$ cat src/rtl/bomb_pkg.sv
// bomb_pkg: shared encodings for the defuse board.
// Game states, LFSR taps, BCD helpers and puzzle colours.
package bomb_pkg;

  typedef enum logic [2:0] {
    IDLE     = 3'd0,
    ARM      = 3'd1,
    RUN      = 3'd2,
    DEFUSED  = 3'd3,
    EXPLODED = 3'd4
  } state_e;

  // Fibonacci taps 16,14,13,11 -> bits 15,13,12,10
  localparam logic [15:0] LFSR_TAPS = 16'hB400;

  localparam int DIGIT_W = 4;

  localparam logic [2:0] RED  = 3'b011;
  localparam logic [2:0] BLUE = 3'b110;
  localparam logic [2:0] GREN = 3'b101;
  localparam logic [2:0] YELW = 3'b001;
  localparam logic [2:0] DARK = 3'b111;

  // seconds (1..599) -> {min, tens, ones} BCD
  function automatic logic [11:0] sec_to_bcd(
    input int unsigned s
  );
    int unsigned m;
    int unsigned r;
    m = s / 60;
    r = s % 60;
    return {4'(m), 4'(r / 10), 4'(r % 10)};
  endfunction

endpackage

$ cat src/rtl/bomb_if.sv
// bomb_if: game bus between sequencer and board.
// master = bomb_ctrl; slave = puzzle modules/display.
interface bomb_if
  import bomb_pkg::*;
#(
  parameter int N_MOD = 3
);
  logic               start_btn;
  logic [N_MOD-1:0]   done;
  logic [N_MOD-1:0]   wrong_tog;
  logic [11:0]        oseed;
  logic               mod;
  logic [1:0]         wrong_time;
  logic               mod_rst;
  logic [DIGIT_W-1:0] min_o;
  logic [DIGIT_W-1:0] sec_t;
  logic [DIGIT_W-1:0] sec_o;
  logic [2:0]         state;
  logic               beep;

  modport master (
    input  start_btn, done, wrong_tog,
    output oseed, mod, wrong_time, mod_rst,
    output min_o, sec_t, sec_o, state, beep
  );

  modport slave (
    output start_btn, done, wrong_tog,
    input  oseed, mod, wrong_time, mod_rst,
    input  min_o, sec_t, sec_o, state, beep
  );
endinterface

$ cat src/rtl/bcd_countdown.sv
// bcd_countdown: m:ss BCD down-counter with load.
// in: load/load_val/tick; out: digits, zero_next (reads 0:01).
module bcd_countdown
  import bomb_pkg::*;
#(
  parameter logic [11:0] INIT = 12'h500
) (
  input  logic               Clk,
  input  logic               Rst,
  input  logic               load,
  input  logic [11:0]        load_val,
  input  logic               tick,
  output logic [DIGIT_W-1:0] min_o,
  output logic [DIGIT_W-1:0] sec_t,
  output logic [DIGIT_W-1:0] sec_o,
  output logic               zero_next
);

  logic [3:0] min_q, min_d;
  logic [3:0] ten_q, ten_d;
  logic [3:0] one_q, one_d;

  always_comb begin
    min_d = min_q;
    ten_d = ten_q;
    one_d = one_q;
    if (load) begin
      {min_d, ten_d, one_d} = load_val;
    end else if (tick && {min_q, ten_q, one_q} != 12'h000) begin
      if (one_q != 4'd0) begin
        one_d = one_q - 4'd1;
      end else begin
        one_d = 4'd9;
        if (ten_q != 4'd0) begin
          ten_d = ten_q - 4'd1;
        end else begin
          ten_d = 4'd5;
          min_d = min_q - 4'd1;
        end
      end
    end
  end

  always_ff @(posedge Clk or posedge Rst) begin
    if (Rst) begin
      {min_q, ten_q, one_q} <= INIT;
    end else begin
      min_q <= min_d;
      ten_q <= ten_d;
      one_q <= one_d;
    end
  end

  assign min_o     = min_q;
  assign sec_t     = ten_q;
  assign sec_o     = one_q;
  assign zero_next = ({min_q, ten_q, one_q} == 12'h001);

endmodule

$ cat src/rtl/bomb_ctrl.sv
// bomb_ctrl: defuse-board round sequencer (FSM, LFSR,
// second divider, strike detect); timer in bcd_countdown.
module bomb_ctrl
  import bomb_pkg::*;
#(
  parameter int          N_MOD     = 3,
  parameter int          TICK_DIV  = 1000,
  parameter int          START_SEC = 300,
  parameter logic [15:0] LFSR_INIT = 16'hACE1
) (
  input logic   Clk,
  input logic   Rst,
  bomb_if.master io
);

  localparam int DIV_W =
    (TICK_DIV > 1) ? $clog2(TICK_DIV) : 1;
  localparam logic [DIV_W-1:0] DIV_MAX =
    DIV_W'(TICK_DIV - 1);
  localparam logic [11:0] START_BCD =
    sec_to_bcd(START_SEC);

  state_e             state_q, state_d;
  logic [15:0]        lfsr_q, lfsr_d;
  logic               btn_q, btn_d;
  logic               btnp_q, btnp_d;
  logic [N_MOD-1:0]   tog_q, tog_d;
  logic [N_MOD-1:0]   togp_q, togp_d;
  logic [N_MOD-1:0]   done_q, done_d;
  logic [DIV_W-1:0]   div_q, div_d;
  logic [11:0]        oseed_q, oseed_d;
  logic               mod_q, mod_d;
  logic [1:0]         wtime_q, wtime_d;
  logic               mod_rst_q, mod_rst_d;
  logic               beep_q, beep_d;

  logic start_edge, strike, all_done;
  logic tick, load, dec, zero_next;

  logic [DIGIT_W-1:0] min_w, ten_w, one_w;

  always_comb begin
    lfsr_d = {lfsr_q[14:0], ^(lfsr_q & LFSR_TAPS)};
    btn_d  = io.start_btn;
    btnp_d = btn_q;
    tog_d  = io.wrong_tog;
    togp_d = tog_q;
    done_d = io.done;

    start_edge = btn_q & ~btnp_q;
    // multiple toggles in one cycle are a single strike
    strike     = |(tog_q ^ togp_q);
    all_done   = &done_q;
    tick       = (state_q == RUN) && (div_q == DIV_MAX);

    state_d = state_q;
    div_d   = '0;
    oseed_d = oseed_q;
    mod_d   = mod_q;
    wtime_d = wtime_q;
    load    = 1'b0;
    dec     = 1'b0;

    unique case (state_q)
      IDLE: begin
        load = 1'b1;
        if (start_edge) state_d = ARM;
      end
      ARM: begin
        load    = 1'b1;
        oseed_d = lfsr_q[11:0];
        mod_d   = lfsr_q[15];
        wtime_d = 2'd0;
        state_d = RUN;
      end
      RUN: begin
        div_d = tick ? '0 : div_q + 1'b1;
        // defusing wins: the clock stops on that second
        dec   = tick & ~all_done;
        if (all_done) begin
          state_d = DEFUSED;
        end else if (strike && wtime_q == 2'd2) begin
          state_d = EXPLODED;
        end else begin
          if (strike) wtime_d = wtime_q + 2'd1;
          if (tick && zero_next) state_d = EXPLODED;
        end
      end
      DEFUSED, EXPLODED: begin
        if (start_edge) state_d = IDLE;
      end
      default: state_d = IDLE;
    endcase

    mod_rst_d = (state_d == IDLE);
    beep_d    = tick && (state_d == RUN);
  end

  always_ff @(posedge Clk or posedge Rst) begin
    if (Rst) begin
      state_q   <= IDLE;
      lfsr_q    <= LFSR_INIT;
      btn_q     <= 1'b0;
      btnp_q    <= 1'b0;
      tog_q     <= '0;
      togp_q    <= '0;
      done_q    <= '0;
      div_q     <= '0;
      oseed_q   <= '0;
      mod_q     <= 1'b0;
      wtime_q   <= 2'd0;
      mod_rst_q <= 1'b1;
      beep_q    <= 1'b0;
    end else begin
      state_q   <= state_d;
      lfsr_q    <= lfsr_d;
      btn_q     <= btn_d;
      btnp_q    <= btnp_d;
      tog_q     <= tog_d;
      togp_q    <= togp_d;
      done_q    <= done_d;
      div_q     <= div_d;
      oseed_q   <= oseed_d;
      mod_q     <= mod_d;
      wtime_q   <= wtime_d;
      mod_rst_q <= mod_rst_d;
      beep_q    <= beep_d;
    end
  end

  bcd_countdown #(
    .INIT(START_BCD)
  ) u_timer (
    .Clk      (Clk),
    .Rst      (Rst),
    .load     (load),
    .load_val (START_BCD),
    .tick     (dec),
    .min_o    (min_w),
    .sec_t    (ten_w),
    .sec_o    (one_w),
    .zero_next(zero_next)
  );

  assign io.oseed      = oseed_q;
  assign io.mod        = mod_q;
  assign io.wrong_time = wtime_q;
  assign io.mod_rst    = mod_rst_q;
  assign io.min_o      = min_w;
  assign io.sec_t      = ten_w;
  assign io.sec_o      = one_w;
  assign io.state      = state_q;
  assign io.beep       = beep_q;

endmodule

$ cat src/flat_wrapper.sv
// flat-port wrapper written by rule: the top's interface ports become plain ports
module bomb_ctrl_flat import bomb_pkg::*;
#(
  parameter int          N_MOD     = 3,
  parameter int          TICK_DIV  = 1000,
  parameter int          START_SEC = 300,
  parameter logic [15:0] LFSR_INIT = 16'hACE1
)
  (Clk, Rst, io_start_btn, io_done, io_wrong_tog, io_oseed, io_mod, io_wrong_time, io_mod_rst, io_min_o, io_sec_t, io_sec_o, io_state, io_beep);
  bomb_if #(.N_MOD(N_MOD)) io_i ();
  input logic Clk;
  input logic Rst;
  input wire logic [$bits(io_i.start_btn)-1:0] io_start_btn;
  input wire logic [$bits(io_i.done)-1:0] io_done;
  input wire logic [$bits(io_i.wrong_tog)-1:0] io_wrong_tog;
  output wire logic [$bits(io_i.oseed)-1:0] io_oseed;
  output wire logic [$bits(io_i.mod)-1:0] io_mod;
  output wire logic [$bits(io_i.wrong_time)-1:0] io_wrong_time;
  output wire logic [$bits(io_i.mod_rst)-1:0] io_mod_rst;
  output wire logic [$bits(io_i.min_o)-1:0] io_min_o;
  output wire logic [$bits(io_i.sec_t)-1:0] io_sec_t;
  output wire logic [$bits(io_i.sec_o)-1:0] io_sec_o;
  output wire logic [$bits(io_i.state)-1:0] io_state;
  output wire logic [$bits(io_i.beep)-1:0] io_beep;
  assign io_i.start_btn = io_start_btn;
  assign io_i.done = io_done;
  assign io_i.wrong_tog = io_wrong_tog;
  assign io_oseed = io_i.oseed;
  assign io_mod = io_i.mod;
  assign io_wrong_time = io_i.wrong_time;
  assign io_mod_rst = io_i.mod_rst;
  assign io_min_o = io_i.min_o;
  assign io_sec_t = io_i.sec_t;
  assign io_sec_o = io_i.sec_o;
  assign io_state = io_i.state;
  assign io_beep = io_i.beep;
  bomb_ctrl #(.N_MOD(N_MOD), .TICK_DIV(TICK_DIV), .START_SEC(START_SEC), .LFSR_INIT(LFSR_INIT)) u_core (.Clk(Clk), .Rst(Rst), .io(io_i));
endmodule
$ cat config.mk
export PLATFORM = asap7
export DESIGN_NAME = bomb_ctrl_flat
export DESIGN_NICKNAME = d
export VERILOG_FILES = /design/src/rtl/bomb_pkg.sv /design/src/rtl/bomb_if.sv /design/src/rtl/bcd_countdown.sv /design/src/rtl/bomb_ctrl.sv /design/src/flat_wrapper.sv
export SDC_FILE = /design/constraint.sdc
export NUM_CORES = 1
export LEC_CHECK = 0
export BUFFER_PORTS_ARGS = -buffer_cell BUFx2_ASAP7_75t_R
export CORE_MARGIN = 1.2
export CORE_UTILIZATION = 53
export CORNER = BC
export CTS_CLUSTER_DIAMETER = 15
export DETAILED_ROUTE_END_ITERATION = 8
export PLACE_DENSITY = 0.8
export SETUP_SLACK_MARGIN = 5.0
export SLEW_MARGIN = 10
export SYNTH_ARGS = -nofsm -noshare
export SYNTH_HDL_FRONTEND = slang
export SYNTH_HIERARCHICAL = 1
export SYNTH_MINIMUM_KEEP_SIZE = 0
export SYNTH_SLANG_ARGS = --single-unit
$ cat constraint.sdc
# times in ps, capacitances in fF
create_clock -name Clk -period 230 [get_ports Clk]
set_clock_uncertainty 10 [all_clocks]
set_input_delay 11.5 -clock Clk [delete_from_list [all_inputs] [get_ports Clk]]
set_output_delay 11.5 -clock Clk [all_outputs]
set_load 3 [all_outputs]
* Word-level counts from Yosys, hierarchy flattened *
Index checks and enable logic that the tools add are counted.

word-level totals
  output and inout bits = 32
  input bits = 9
  flip-flop bits (word level) = 69

cells by class
  equal/unequal tests = 13
  reduce and logical (&&, ||, !) cells = 20
  add/sub/neg operators = 5
  muxes and demuxes = 25
  bitwise gates (word level) = 5

operators with widths
  operator                 count
  $mux W4                  11
  $mux W10                 2
  $reduce_xor A16 Y1       1
  $mux W3                  5
  $eq A12 B1 Y1 const B    1
  $pmux W3 S4              1
  $reduce_bool A12 Y1      1
  $sub A4 B1 Y4 const B    3
  $add A10 B1 Y10 const B  1
  $eq A10 B10 Y1 const B   1
  $eq A3 B2 Y1 const B     3
  $reduce_bool A4 Y1       2
  $logic_not A3 Y1         2
  $mux W2                  3
  $ne A2 B1 Y1 const B     3
  $reduce_and A3 Y1        2
  $logic_and A1 B1 Y1      5
  $ne A2 B2 Y1 const B     2
  $pmux W2 S2              1
  $reduce_and A4 Y1        1
  $reduce_bool A2 Y1       2
  $reduce_or A2 Y1         2
  $eq A3 B1 Y1 const B     1
  $eq A3 B3 Y1 const B     1
  8 further kinds          11

* Longest topological paths before layout *
Gate-level depths: netlist (run 1).

  depth in word-level cells = 9
  depth in mapped cells = 8
  depth with buffers taken out = 7

* By module *
Netlist (run 1), hierarchy kept.

by module, submodules not included
  module         cells an instance  instances  sequential area each (µm²)  area each (µm²)
  bomb_ctrl      201                1          21.608                      33.753
  bcd_countdown  89                 1          4.549                       11.839

* Worst setup path after synthesis (run 1) *
OpenSTA, ideal clock, no wires.

  path type = register to register
  start = register u_core.div_q[6]
  end = register u_core.u_timer.ten_q[3] (netlist: u_core/u_timer/sec_t[3])
  data required time = 214.7 ps
  slack = -20.1 ps
  cell stages (with the launch flop) = 9
  data arrival time = 234.9 ps
  path through = DFFASRHQNx1 -> NOR2x1 -> AND5x1 -> AND4x1 -> AND4x2 -> NAND2x2 -> BUFx6f -> OR5x1 -> AO22x2

on the way
  longest elaborated chain between the ends = 7

ends and longest elaborated chain
  item                          line                 RTL
  start: declaration            bomb_ctrl.sv:30      logic [DIV_W-1:0] div_q, div_d;
  start signal: assignment      bomb_ctrl.sv:122     div_q <= div_d;
  $eq A10 B10 Y1                bomb_ctrl.sv:54      tick = (state_q == RUN) && (div_q == DIV_MAX);
  $logic_and A1 B1 Y1           bomb_ctrl.sv:54
  $and A1 B1 Y1                 bomb_ctrl.sv:79      dec = tick & ~all_done;
  $mux W1                       bomb_ctrl.sv:64      unique case (state_q)
  net u_core.dec                bomb_ctrl.sv:38      logic tick, load, dec, zero_next;
  $logic_and A1 B1 Y1           bcd_countdown.sv:29  end else if (tick && {min_q, ten_q, one_q} != 12'h000) begin
  $reduce_bool A2 Y1 (no line)  -
  $reduce_and A2 Y1 (no line)   -
  end signal: assignment        bcd_countdown.sv:49  ten_q <= ten_d;
  end: declaration              bcd_countdown.sv:20  logic [3:0] ten_q, ten_d;

The timed path passes the listed nets, and every way through them passes these cells.
A chain may end at the register's enable or synchronous reset.

* Worst setup path in the final report (run 1) *
Same ends and word-level chain as after synthesis.

==> results of run 1 <==
[cells in the final DEF (no fill, tap or decap), types with 2 or more instances in the layout]
cell type	n
BUFx2	87
TIEHIx1	71
DFFASRHQNx1	69
INVx1	61
BUFx3	32
OR3x1	22
OA21x2	20
AND3x1	14
NAND2x1	13
AND2x2	12
TIELOx1	10
XOR2x2	6
AO32x1	6
NOR2x1	5
AO21x1	5
OA211x2	5
OAI21x1	4
OR4x1	4
BUFx8	3
OR2x2	3
XNOR2x2	3
AND4x2	3
AO22x1	3
INVx2	2
AND3x4	2
AOI211x1	2
NOR3x1	2
AND4x1	2
AO221x1	2
AOI22x1	2
[cells by family after synthesis]
kind of cell,Yosys count
AND/OR/NAND/NOR,88
buffers and inverters,70
flip-flops,69
AO/OA/AOI/OAI,51
XOR/XNOR,9
other,3
[worst min-delay path: cells and delay by family]
family	cells	cell delay (ps)
buf+inv	5	59
[how the worst max path moves through the flow]
stage	to	slack (ps)	cells past startpoint
CTS	u_core/u_timer/sec_t[3]$_DFFE_PP0P_	1	7
finish	u_core/u_timer/sec_t[3]$_DFFE_PP0P_	0.2	7
global placement	u_core/u_timer/sec_t[3]$_DFFE_PP0P_	1	7
global route	u_core/u_timer/sec_t[3]$_DFFE_PP0P_	-4	7
floorplan	u_core/u_timer/sec_t[3]$_DFFE_PP0P_	-18	8
detailed placement	u_core/u_timer/sec_t[3]$_DFFE_PP0P_	-2	7
[flip-flops by register name, indices dropped and copies added (netlist names)]
name	flops
u_core/io.wrong_time	2
u_core/u_timer/sec_o	4
u_core/togp_q	3
u_core/done_q	3
u_core/btnp_q	1
u_core/io.mod_rst	1
u_core/div_q	10
u_core/btn_q	1
u_core/u_timer/min_o	4
u_core/io.oseed	12
u_core/u_timer/sec_t	4
u_core/lfsr_q	16
u_core/io.state	3
u_core/tog_q	3
u_core/io.beep	1
u_core/io.mod	1
[area by class of cell]
class                   instances  area (µm²)  share of cell area (%)
clock buffers                  13       1.254                   2.082
clock inverters                 1     0.07290                  0.1211
inverters                      63       2.785                   4.625
multi-input cells             149       16.07                   26.68
flip-flops and latches         69       26.16                   43.44
well taps                      66       1.925                   3.196
tie cells                      81       3.543                   5.884
repair buffers                109       8.413                   13.97
[power by group through the flow]
stage | registers [W] | clock network [W] | logic [W]
floorplan | 0.000607 | 0 | 0.000661
global placement | 0.000600 | 0 | 0.000898
detailed placement | 0.000602 | 0 | 0.000906
CTS | 0.000591 | 0.000265 | 0.000921
global route | 0.000597 | 0.000279 | 0.000971
finish | 0.000590 | 0.000266 | 0.000926
[what timing repair did]
item	4_1_cts	5_1_grt
gates cloned	1	0
setup buffers	2	2
hold endpoints to repair	51	2
gates resized for setup	0	1
endpoints found under the setup margin	8	12
pin swaps	4	2
hold buffers	35	2
[routing by layer]
| metal | vias to the layer above | routed length (µm) | share of wire, % |
|---|---|---|---|
| M1 | 1251 | - | - |
| M2 | 1772 | 287 | 34 |
| M3 | 211 | 441 | 53 |
| M4 | 27 | 87 | 10 |
| M5 | 0 | 21 | 2.5 |
| M6 | 0 | 0 | 0 |
| M7 | - | 0 | 0 |
[stage by stage]
step / cells / hold slack [ps] / cell area [µm²] / util (%) / power (W)
after floorplan: 368 / -8.472 / 49.02 / - / 0.001269
final: 551 / 2.815 / 60.22 / 73.62 / 0.001781
after CTS: 547 / 0.3420 / 59.88 / 73.21 / 0.001777
after global routing: 551 / 0.2569 / 60.22 / 73.62 / 0.001846
after detailed placement: 495 / 2.633 / 55.74 / 68.15 / 0.001508
after global placement: 495 / 2.559 / 55.74 / 68.15 / 0.001498
==> results.toml, run 1 <==
[synthesis]
main_combinational_cell_family_by_area_after_synthesis = "simple AND/OR/NAND/NOR gates"
per_instance_average_area_after_synthesis_um2 = 0.1572
synth-async-reset-ratio_pct = 100.0
synth_most_common_cell = "DFFASRHQNx1"
yosys.area_share.adder_pct = 0
post_synth_main_area_contributors = "DFFASRHQNx1, INVx1, OA21x2"
gate_count_after_technology_mapping = 290
ys_top_cells_by_count = "DFFASRHQNx1, INVx1, OR3x1"
synth_ff_type = "DFFASRHQNx1"
synth_largest_area_cell = "DFFASRHQNx1"
synth_seq_cells = 69
yosys_warnings = 34
synthXorXnorAreaFrac_pct = 3.166
synthesis.area_um2 = 45.59
post_synth_and_or_nand_nor_area_fraction_pct = 19.06
post-synth-top-area-fraction_pct = 57.37
post_synth_num_cell_types = 37
synth_seq_area_share_pct = 57.37
synth_compound_area_share_pct = 12.76

[clock_network]
cts_made_buffers = 9
cts-root-to-sink-buffers = 2
sink_count_of_the_clock_tree = 69
clock_tree.htree_level_count = 3
worst_skew_pair.late_latency_ps = 45
clkSlewWorstSetupHoldPaths_ps = 24
ctsRootBufferMaster = "BUFx2"
tritoncts = "done"

[die]
floorplan.initialDensity_pct = 55.74
die_outline_width_um = 11.67
dieArea_um2 = 136.3
die_y_um = 11.67
pin_count = 41
fp-row-count = 33
core_region_area_um2 = 81.79

[timing]
finalHoldViolations = 0
transition_time_of_the_tightest_slew_check_pin_ps = 150.5
fin_tns_setup_ps = 0
achievable-frequency_mhz = 4351
period_needed_ps = 229.8
maxSlewViolCount = 0
setup_slack_of_the_critical_path_after_layout_ps = 0.1612
timing.slew.headroom_pct = 52.96
rsz_0062_raised_after_global_routing = "yes"
timing.final.crit_share_pct = 99.93
setup_viol = 0

[grt]
grt_ovf = 0
grt_pass1_wl_um = 1402
pin_count_of_the_biggest_net_entering_global_routing = 43
grt_util_m2_pct = 17.16
grt_busiest_layer = "M2"
use_m4_pct = 3.001
globalRouteTotalUtil_pct = 7.959
gr-usage-m3_pct = 16.73
grt_pass1_vias = 3050

[pwr]
p_seq_share_pct = 33.1
clockPowerShare_pct = 14.9
p_sw_w = 0.0007019
p_leak_nw = 27.52
total_power_divided_by_cell_area_nw_per_um2 = 29580
netSwitchingFraction_pct = 39.40
ir_worst_vdd_mv = 9.691
p_int_w = 0.001079
combPwrFrac_pct = 52.0

[worst_setup_path]
timing.critical_path.required_ps = 263
crit_top_cell = "AND4x2"
critPathArrivalTime_ps = 263
worstReg2RegEnd = "u_core/u_timer/sec_t[3]$_DFFE_PP0P_"
end_kind = "flop"
timing.critical_path.slowest_cell_delay_ps = 47
worstSetupStartpointType = "flop"
launch_point_of_the_worst_reg_to_reg_path = "u_core/div_q[6]$_DFF_PP0_"
setup.worst_path.start = "u_core/div_q[6]$_DFF_PP0_"
timing.reg2reg.setup_slack_ps = 0.2
timing.critical_path.max_delay_family = "simple AND/OR/NAND/NOR gates"
timing.critical_path.cells = "NOR2x1, AND5x1, AND4x2, AND4x2, NAND2x2, OR5x1, AO22x2"
criticalPathCategory = "flop to flop"
path_buf_inv = 0
rr_worst_depth = 7
critical_path_peak_fanout = 6
crit_path_top_delay_cell = "DFFASRHQNx1"

[routing]
detailroute.via_count = 3261
routedWlPerCell_um = 1.521
routed_wirelength_um = 838
final_antenna_net_count = 0
route.detailed.drc = 0
drt_iter0_drc = 73
post_drt_via_cell_ratio = 5.918
drtPass1Iterations = 3

[placed_design]
gpl.final_weighted_congestion = 0.5240
placement.io_buffers = 40
pre_cts_ws_ps = -1.687
hpwlAfterDp_um = 590.8

[layout]
drive_above_1_share_pct = 37.94
num_antenna_cells = 0
design.final.nets = 491
layout_overhead_on_the_synthesized_area_pct = 32.07
fill_cells = 387

[flow_run]
timing.max_cap.violations = 0

[worst_hold_path]
hold_path_class = "primary input to flop"
hold_depth = 5
timing.hold.worst_endpoint = "u_core/tog_q[0]$_DFF_PP0_"
min_from = "io_wrong_tog[0]"

[status]
outcome = "finished clean"
Power figures use the tool's default switching activity.
==> run 2, diff against run 1 <==
--- a/config.mk
+++ b/config.mk
@@ -16,6 +16,4 @@
 export SLEW_MARGIN = 10
 export SYNTH_ARGS = -nofsm -noshare
 export SYNTH_HDL_FRONTEND = slang
-export SYNTH_HIERARCHICAL = 1
-export SYNTH_MINIMUM_KEEP_SIZE = 0
 export SYNTH_SLANG_ARGS = --single-unit
==> results.toml, run 2 <==
[status]
outcome = "finished clean"

[synthesis]
synthesis.area_um2 = 44.79
yosys.area_share.adder_pct = 0
post_synth_num_cell_types = 28
gate_count_after_technology_mapping = 286
synth-async-reset-ratio_pct = 100.0
synth_largest_area_cell = "DFFASRHQNx1"
ys_top_cells_by_count = "DFFASRHQNx1, INVx1, OR3x1"
per_instance_average_area_after_synthesis_um2 = 0.1566
synth_ff_type = "DFFASRHQNx1"
synth_compound_area_share_pct = 9.245
post_synth_and_or_nand_nor_area_fraction_pct = 21.19
synth_most_common_cell = "DFFASRHQNx1"
post-synth-top-area-fraction_pct = 58.40
synthXorXnorAreaFrac_pct = 4.395
main_combinational_cell_family_by_area_after_synthesis = "simple AND/OR/NAND/NOR gates"
synth_seq_area_share_pct = 58.40
yosys_warnings = 1
post_synth_main_area_contributors = "DFFASRHQNx1, OA21x2, INVx1"
synth_seq_cells = 69

[pwr]
ir_worst_vdd_mv = 5.412
p_seq_share_pct = 35.2
netSwitchingFraction_pct = 40.74
total_power_w = 0.001348
p_leak_nw = 26.62
combPwrFrac_pct = 44.6
p_sw_w = 0.0005492
clockPowerShare_pct = 20.2
p_int_w = 0.0007987
total_power_divided_by_cell_area_nw_per_um2 = 23520

[timing]
timing.final.crit_share_pct = 96.78
fin_tns_setup_ps = 0
finalHoldViolations = 0
transition_time_of_the_tightest_slew_check_pin_ps = 115.9
achievable-frequency_mhz = 4493
rsz_0062_raised_after_global_routing = "no"
timing.slew.headroom_pct = 63.78
period_needed_ps = 222.6
maxSlewViolCount = 0
setup_viol = 0

[flow_run]
timing.max_cap.violations = 0

[clock_network]
post_cts_setup_buffer_count = 0
sink_count_of_the_clock_tree = 69
clock_tree.htree_level_count = 3
post_cts.resized_instances = 0
cts_hold_buf = 39
clkSlewWorstSetupHoldPaths_ps = 30
cts_made_buffers = 9
worst_skew_pair.late_latency_ps = 47
cts-root-to-sink-buffers = 2
ctsRootBufferMaster = "BUFx2"
tritoncts = "done"

[worst_setup_path]
critical_path_peak_fanout = 7
timing.critical_path.cells = "OR4x1, OR4x2, OR4x1, NAND2x1, OA21x2"
critPathArrivalTime_ps = 246
launch_point_of_the_worst_reg_to_reg_path = "u_core.div_q[6]$_DFF_PP0_"
timing.critical_path.required_ps = 254
crit_top_cell = "OR4x1"
rr_worst_depth = 5
end_kind = "flop"
timing.critical_path.slowest_cell_delay_ps = 51
crit_path_top_delay_cell = "DFFASRHQNx1"
timing.reg2reg.setup_slack_ps = 7
worstSetupStartpointType = "flop"
worstReg2RegEnd = "u_core.u_timer.min_o[0]$_DFFE_PP1P_"
criticalPathCategory = "flop to flop"

[routing]
final_antenna_net_count = 0
route.detailed.drc = 0
routedWlPerCell_um = 1.574
detailroute.via_count = 3096
drt_iter0_drc = 79
drtPass1Iterations = 3
routed_wirelength_um = 817
post_drt_via_cell_ratio = 5.965

[layout]
fill_cells = 413
number_of_flip_flops_in_the_largest_register = 16
design.final.nets = 457
final-instance-count-excl-fill = 519
layout_overhead_on_the_synthesized_area_pct = 27.96
final_util_pct = 70.49
largest_register_by_flop_count = "u_core.lfsr_q"
layout_common_cells = "BUFx2, DFFASRHQNx1, TIEHIx1"
drive_above_1_share_pct = 36.42
leading_cell_type_in_the_layout_fill_and_taps_excluded = "BUFx2"
num_antenna_cells = 0

[placed_design]
gpl.final_weighted_congestion = 0.5467
dpl.cell_count = 464
placement.io_buffers = 40
hpwlAfterDp_um = 563.2

[die]
fp-row-count = 33
pin_count = 41
core_region_area_um2 = 81.31
dieArea_um2 = 134.4
die_y_um = 11.59
floorplan.initialDensity_pct = 55.08
die_outline_width_um = 11.59

[worst_hold_path]
timing.hold.worst_endpoint = "u_core.tog_q[0]$_DFF_PP0_"
hold_path_class = "primary input to flop"
min_from = "io_wrong_tog[0]"
hold_depth = 6

[grt]
pin_count_of_the_biggest_net_entering_global_routing = 34
grt_pass1_wl_um = 1361
grt_ovf = 0
globalRouteTotalUtil_pct = 7.663
grt_pass1_vias = 3002
-- run 2: layout make-up --
type / count / area [µm²] / share of cell area [%]
clock buffers: 10 / 0.8311 / 1.450
clock inverters: 6 / 0.5540 / 0.9667
inverters: 53 / 2.333 / 4.070
multi-input cells: 154 / 15.60 / 27.22
flip-flops and latches: 69 / 26.16 / 45.64
well taps: 66 / 1.925 / 3.358
tie cells: 69 / 3.018 / 5.266
repair buffers: 92 / 6.896 / 12.03
-- run 2: cell families after synthesis --
family,Yosys count
buffers and inverters,62
AOI/OAI and AO/OA,39
and+or+nand+nor,103
other,1
xor gates and xnor gates,12
DFF,69
-- run 2: worst max-delay path by stage --
stage	start	to	slack (ps)	depth (start not counted)
final	u_core.div_q[6]$_DFF_PP0_	u_core.u_timer.min_o[0]$_DFFE_PP1P_	7	5
after global routing	u_core.div_q[6]$_DFF_PP0_	u_core.u_timer.min_o[0]$_DFFE_PP1P_	5	5
after global placement	u_core.div_q[6]$_DFF_PP0_	u_core.u_timer.min_o[0]$_DFFE_PP1P_	16	5
after CTS	u_core.div_q[6]$_DFF_PP0_	u_core.u_timer.min_o[0]$_DFFE_PP1P_	9	5
after floorplan	u_core.div_q[0]$_DFF_PP0_	u_core.u_timer.min_o[0]$_DFFE_PP1P_	14	5
after detailed placement	u_core.div_q[6]$_DFF_PP0_	u_core.u_timer.min_o[0]$_DFFE_PP1P_	13	5
-- run 2: through the flow --
stage	worst slack (ps)	area (µm²)	hold slack, ps
6_report	7.416	57.31	8.867
5_1_grt	5.459	57.31	6.759
4_1_cts	8.808	57.31	8.177
3_5_place_dp	13.32	53.09	2.622
3_3_place_gp	16.11	53.09	2.573
2_1_floorplan	14.46	47.76	-8.472
-- run 2: power by group through the flow --
| stage | clock (W) | combinational (W) | sequential [W] |
|---|---|---|---|
| 3_5_place_dp | 0 | 0.000582 | 0.000485 |
| 2_1_floorplan | 0 | 0.000478 | 0.000471 |
| 4_1_cts | 0.000273 | 0.000599 | 0.000474 |
| 5_1_grt | 0.000287 | 0.000627 | 0.000477 |
| 6_report | 0.000273 | 0.000601 | 0.000474 |
| 3_3_place_gp | 0 | 0.000579 | 0.000483 |
-- run 2: worst max-delay path, delay by kind of cell (launching register included) --
kind             cells  cell delay (ps)
AND/OR/NAND/NOR      4              129
flip-flops           1               51
AO/OA/AOI/OAI        1               19
-- run 2: layer usage --
layer / vias to the layer above / share of wire (%) / GRT usage, % / wire, µm
M1: 1175 / - / - / -
M2: 1722 / 36 / 16.42 / 297
M3: 172 / 52 / 16.06 / 428
M4: 27 / 8.4 / 2.530 / 69
M5: 0 / 2.8 / 2.519 / 23
M6: 0 / 0 / 0 / 0
M7: - / 0 / 0 / 0
==> run 3, diff against run 2 <==
--- a/config.mk
+++ b/config.mk
@@ -11,9 +11,12 @@
 export CORNER = BC
 export CTS_CLUSTER_DIAMETER = 15
 export DETAILED_ROUTE_END_ITERATION = 8
-export PLACE_DENSITY = 0.8
+export MAX_ROUTING_LAYER = M5
+export PLACE_DENSITY = 0.83
 export SETUP_SLACK_MARGIN = 5.0
 export SLEW_MARGIN = 10
 export SYNTH_ARGS = -nofsm -noshare
 export SYNTH_HDL_FRONTEND = slang
+export SYNTH_HIERARCHICAL = 1
+export SYNTH_MINIMUM_KEEP_SIZE = 0
 export SYNTH_SLANG_ARGS = --single-unit
==> results.toml, run 3 (same netlist as run 1, synthesis figures left out) <==
[placed_design]
hpwlAfterDp_um = 612.9
postPlaceCellArea_um2 = 56.00
gpl.final_weighted_congestion = 0.6187
placement.io_buffers = 40
pre_cts_ws_ps = -0.3954

[layout]
design.final.nets = 495
finish.instance_area_um2 = 61.06
drive_above_1_share_pct = 38.70
leading_cell_type_in_the_layout_fill_and_taps_excluded = "BUFx2"
layout_common_cells = "BUFx2, TIEHIx1, DFFASRHQNx1"
num_antenna_cells = 0
layout_overhead_on_the_synthesized_area_pct = 33.93
largest_register_by_flop_count = "u_core/lfsr_q"
number_of_flip_flops_in_the_largest_register = 16

[grt]
grt_ovf = 0
globalRouteTotalUtil_pct = 10.85
grt_pass1_wl_um = 1470
pin_count_of_the_biggest_net_entering_global_routing = 25
grt_pass1_vias = 3202

[flow_run]
timing.max_cap.violations = 0

[pwr]
total_power_divided_by_cell_area_nw_per_um2 = 30290
total_power_w = 0.001849
p_leak_nw = 27.92
ir_worst_vdd_mv = 8.531

[die]
floorplan.initialDensity_pct = 55.74
dieArea_um2 = 136.3
core_region_area_um2 = 81.79
fp-row-count = 33
pin_count = 41
die_y_um = 11.67
die_outline_width_um = 11.67

[timing]
finalHoldViolations = 0
timing.slew.headroom_pct = 74.64
maxSlewViolCount = 0
setup_viol = 0
transition_time_of_the_tightest_slew_check_pin_ps = 81.16
achievable-frequency_mhz = 4379
setup_slack_of_the_critical_path_after_layout_ps = 1.656
period_needed_ps = 228.3
rsz_0062_raised_after_global_routing = "yes"
timing.final.crit_share_pct = 99.28

[worst_setup_path]
timing.critical_path.slowest_cell_delay_ps = 48
timing.critical_path.max_delay_family = "simple AND/OR/NAND/NOR gates"
criticalPathCategory = "flop to flop"
crit_path_top_delay_cell = "DFFASRHQNx1"
critPathArrivalTime_ps = 263
path_buf_inv = 0
rr_worst_depth = 7
setup.worst_path.start = "u_core/div_q[5]$_DFF_PP0_"
timing.critical_path.cells = "NOR2x1, AND5x1, AND4x2, AND4x2, NAND2x2, OR5x1, AO22x2"
launch_point_of_the_worst_reg_to_reg_path = "u_core/div_q[5]$_DFF_PP0_"
timing.critical_path.required_ps = 265
worst-path-stages = 7
crit_top_cell = "AND4x2"
end_kind = "flop"
critical_path_peak_fanout = 6
worstSetupStartpointType = "flop"

[worst_hold_path]
hold_path_class = "primary input to asynchronous set/reset pin"

[status]
outcome = "finished clean"

[routing]
routedWlPerCell_um = 1.596
route.detailed.drc = 0
drtPass1Iterations = 4
routed_wirelength_um = 889
post_drt_via_cell_ratio = 5.953
final_antenna_net_count = 0
drt_iter0_drc = 132
detailroute.via_count = 3316

[clock_network]
cts_made_buffers = 9
clkSlewWorstSetupHoldPaths_ps = 29
cts-root-to-sink-buffers = 2
tritoncts = "done"
clock_tree.htree_level_count = 3
ctsRootBufferMaster = "BUFx2"
worst_skew_pair.late_latency_ps = 47
sink_count_of_the_clock_tree = 69
## run 3: changes by cell type in the layout (fill, tap and decap cells not counted), moves of 6 or more
cell,previous run,this run
AO32x1,0,6
BUFx3,13,34
INVx1,52,61
NAND2x1,19,12
TIELOx1,0,10
## run 3: report_power, final
group	leakage, nW	switching [W]	internal [W]
combinational	19.1	0.000496	0.000453
clock	1.22	0.000183	0.000129
sequential	7.60	0.0000713	0.000517
## run 3: worst paths after layout
path,endpoint,slack [ps]
max in group asynchronous,u_core/io.mod_rst$_DFF_PP1_,154
setup / recovery,u_core/u_timer/sec_t[3]$_DFFE_PP0P_,2
hold / removal,u_core/u_timer/sec_o[3]$_DFFE_PP0P_,6
min in group Clk,u_core/btn_q$_DFF_PP0_,11
hold reg to reg,u_core/lfsr_q[15]$_DFF_PP1_,19
setup reg to reg,u_core/u_timer/sec_t[3]$_DFFE_PP0P_,2
## run 3: layer usage
layer	global-route usage, %	routed length [µm]	part of all wire, %	vias to the layer above
M6	-	0	0	0
M3	18.01	471	53	217
M7	-	0	0	-
M2	17.57	302	34	1811
M5	2.640	25	2.8	0
M4	2.265	89	10	27
M1	-	-	-	1261
## run 3: through the flow
stage / std cells / hold WS [ps] / utilization, % / TNS, ps
floorplan: 368 / -8.472 / - / -99.74
global placement: 498 / 2.568 / 68.47 / 0
finish: 557 / 5.518 / 74.65 / 0
detailed placement: 498 / 2.626 / 68.47 / -0.3954
CTS: 555 / 4.663 / 74.44 / 0
global route: 557 / 3.991 / 74.65 / -8.441
## run 3: repair_timing
item,CTS,global route
hold buffers,39,0
pin swaps,7,6
resized for setup,1,0
setup buffers,1,2
cloned,1,0
endpoints found under the hold margin,36,0
endpoints found under the setup margin,8,11
## run 3: area by class of cell
type / instances / area, µm²
Clock buffer: 11 / 1.123
Tie cell: 81 / 3.543
Multi-Input combinational cell: 149 / 16.11
Sequential cell: 69 / 26.16
Tap cell: 66 / 1.925
Clock inverter: 5 / 0.6853
Inverter: 63 / 2.785
Fill cell: 383 / 20.73
Timing Repair Buffer: 113 / 8.733
## run 3: worst min-delay path, stage by stage
cell	delay [ps]
BUFx2	10
BUFx2	12
BUFx2	12
BUFx2	14
INVx1	32
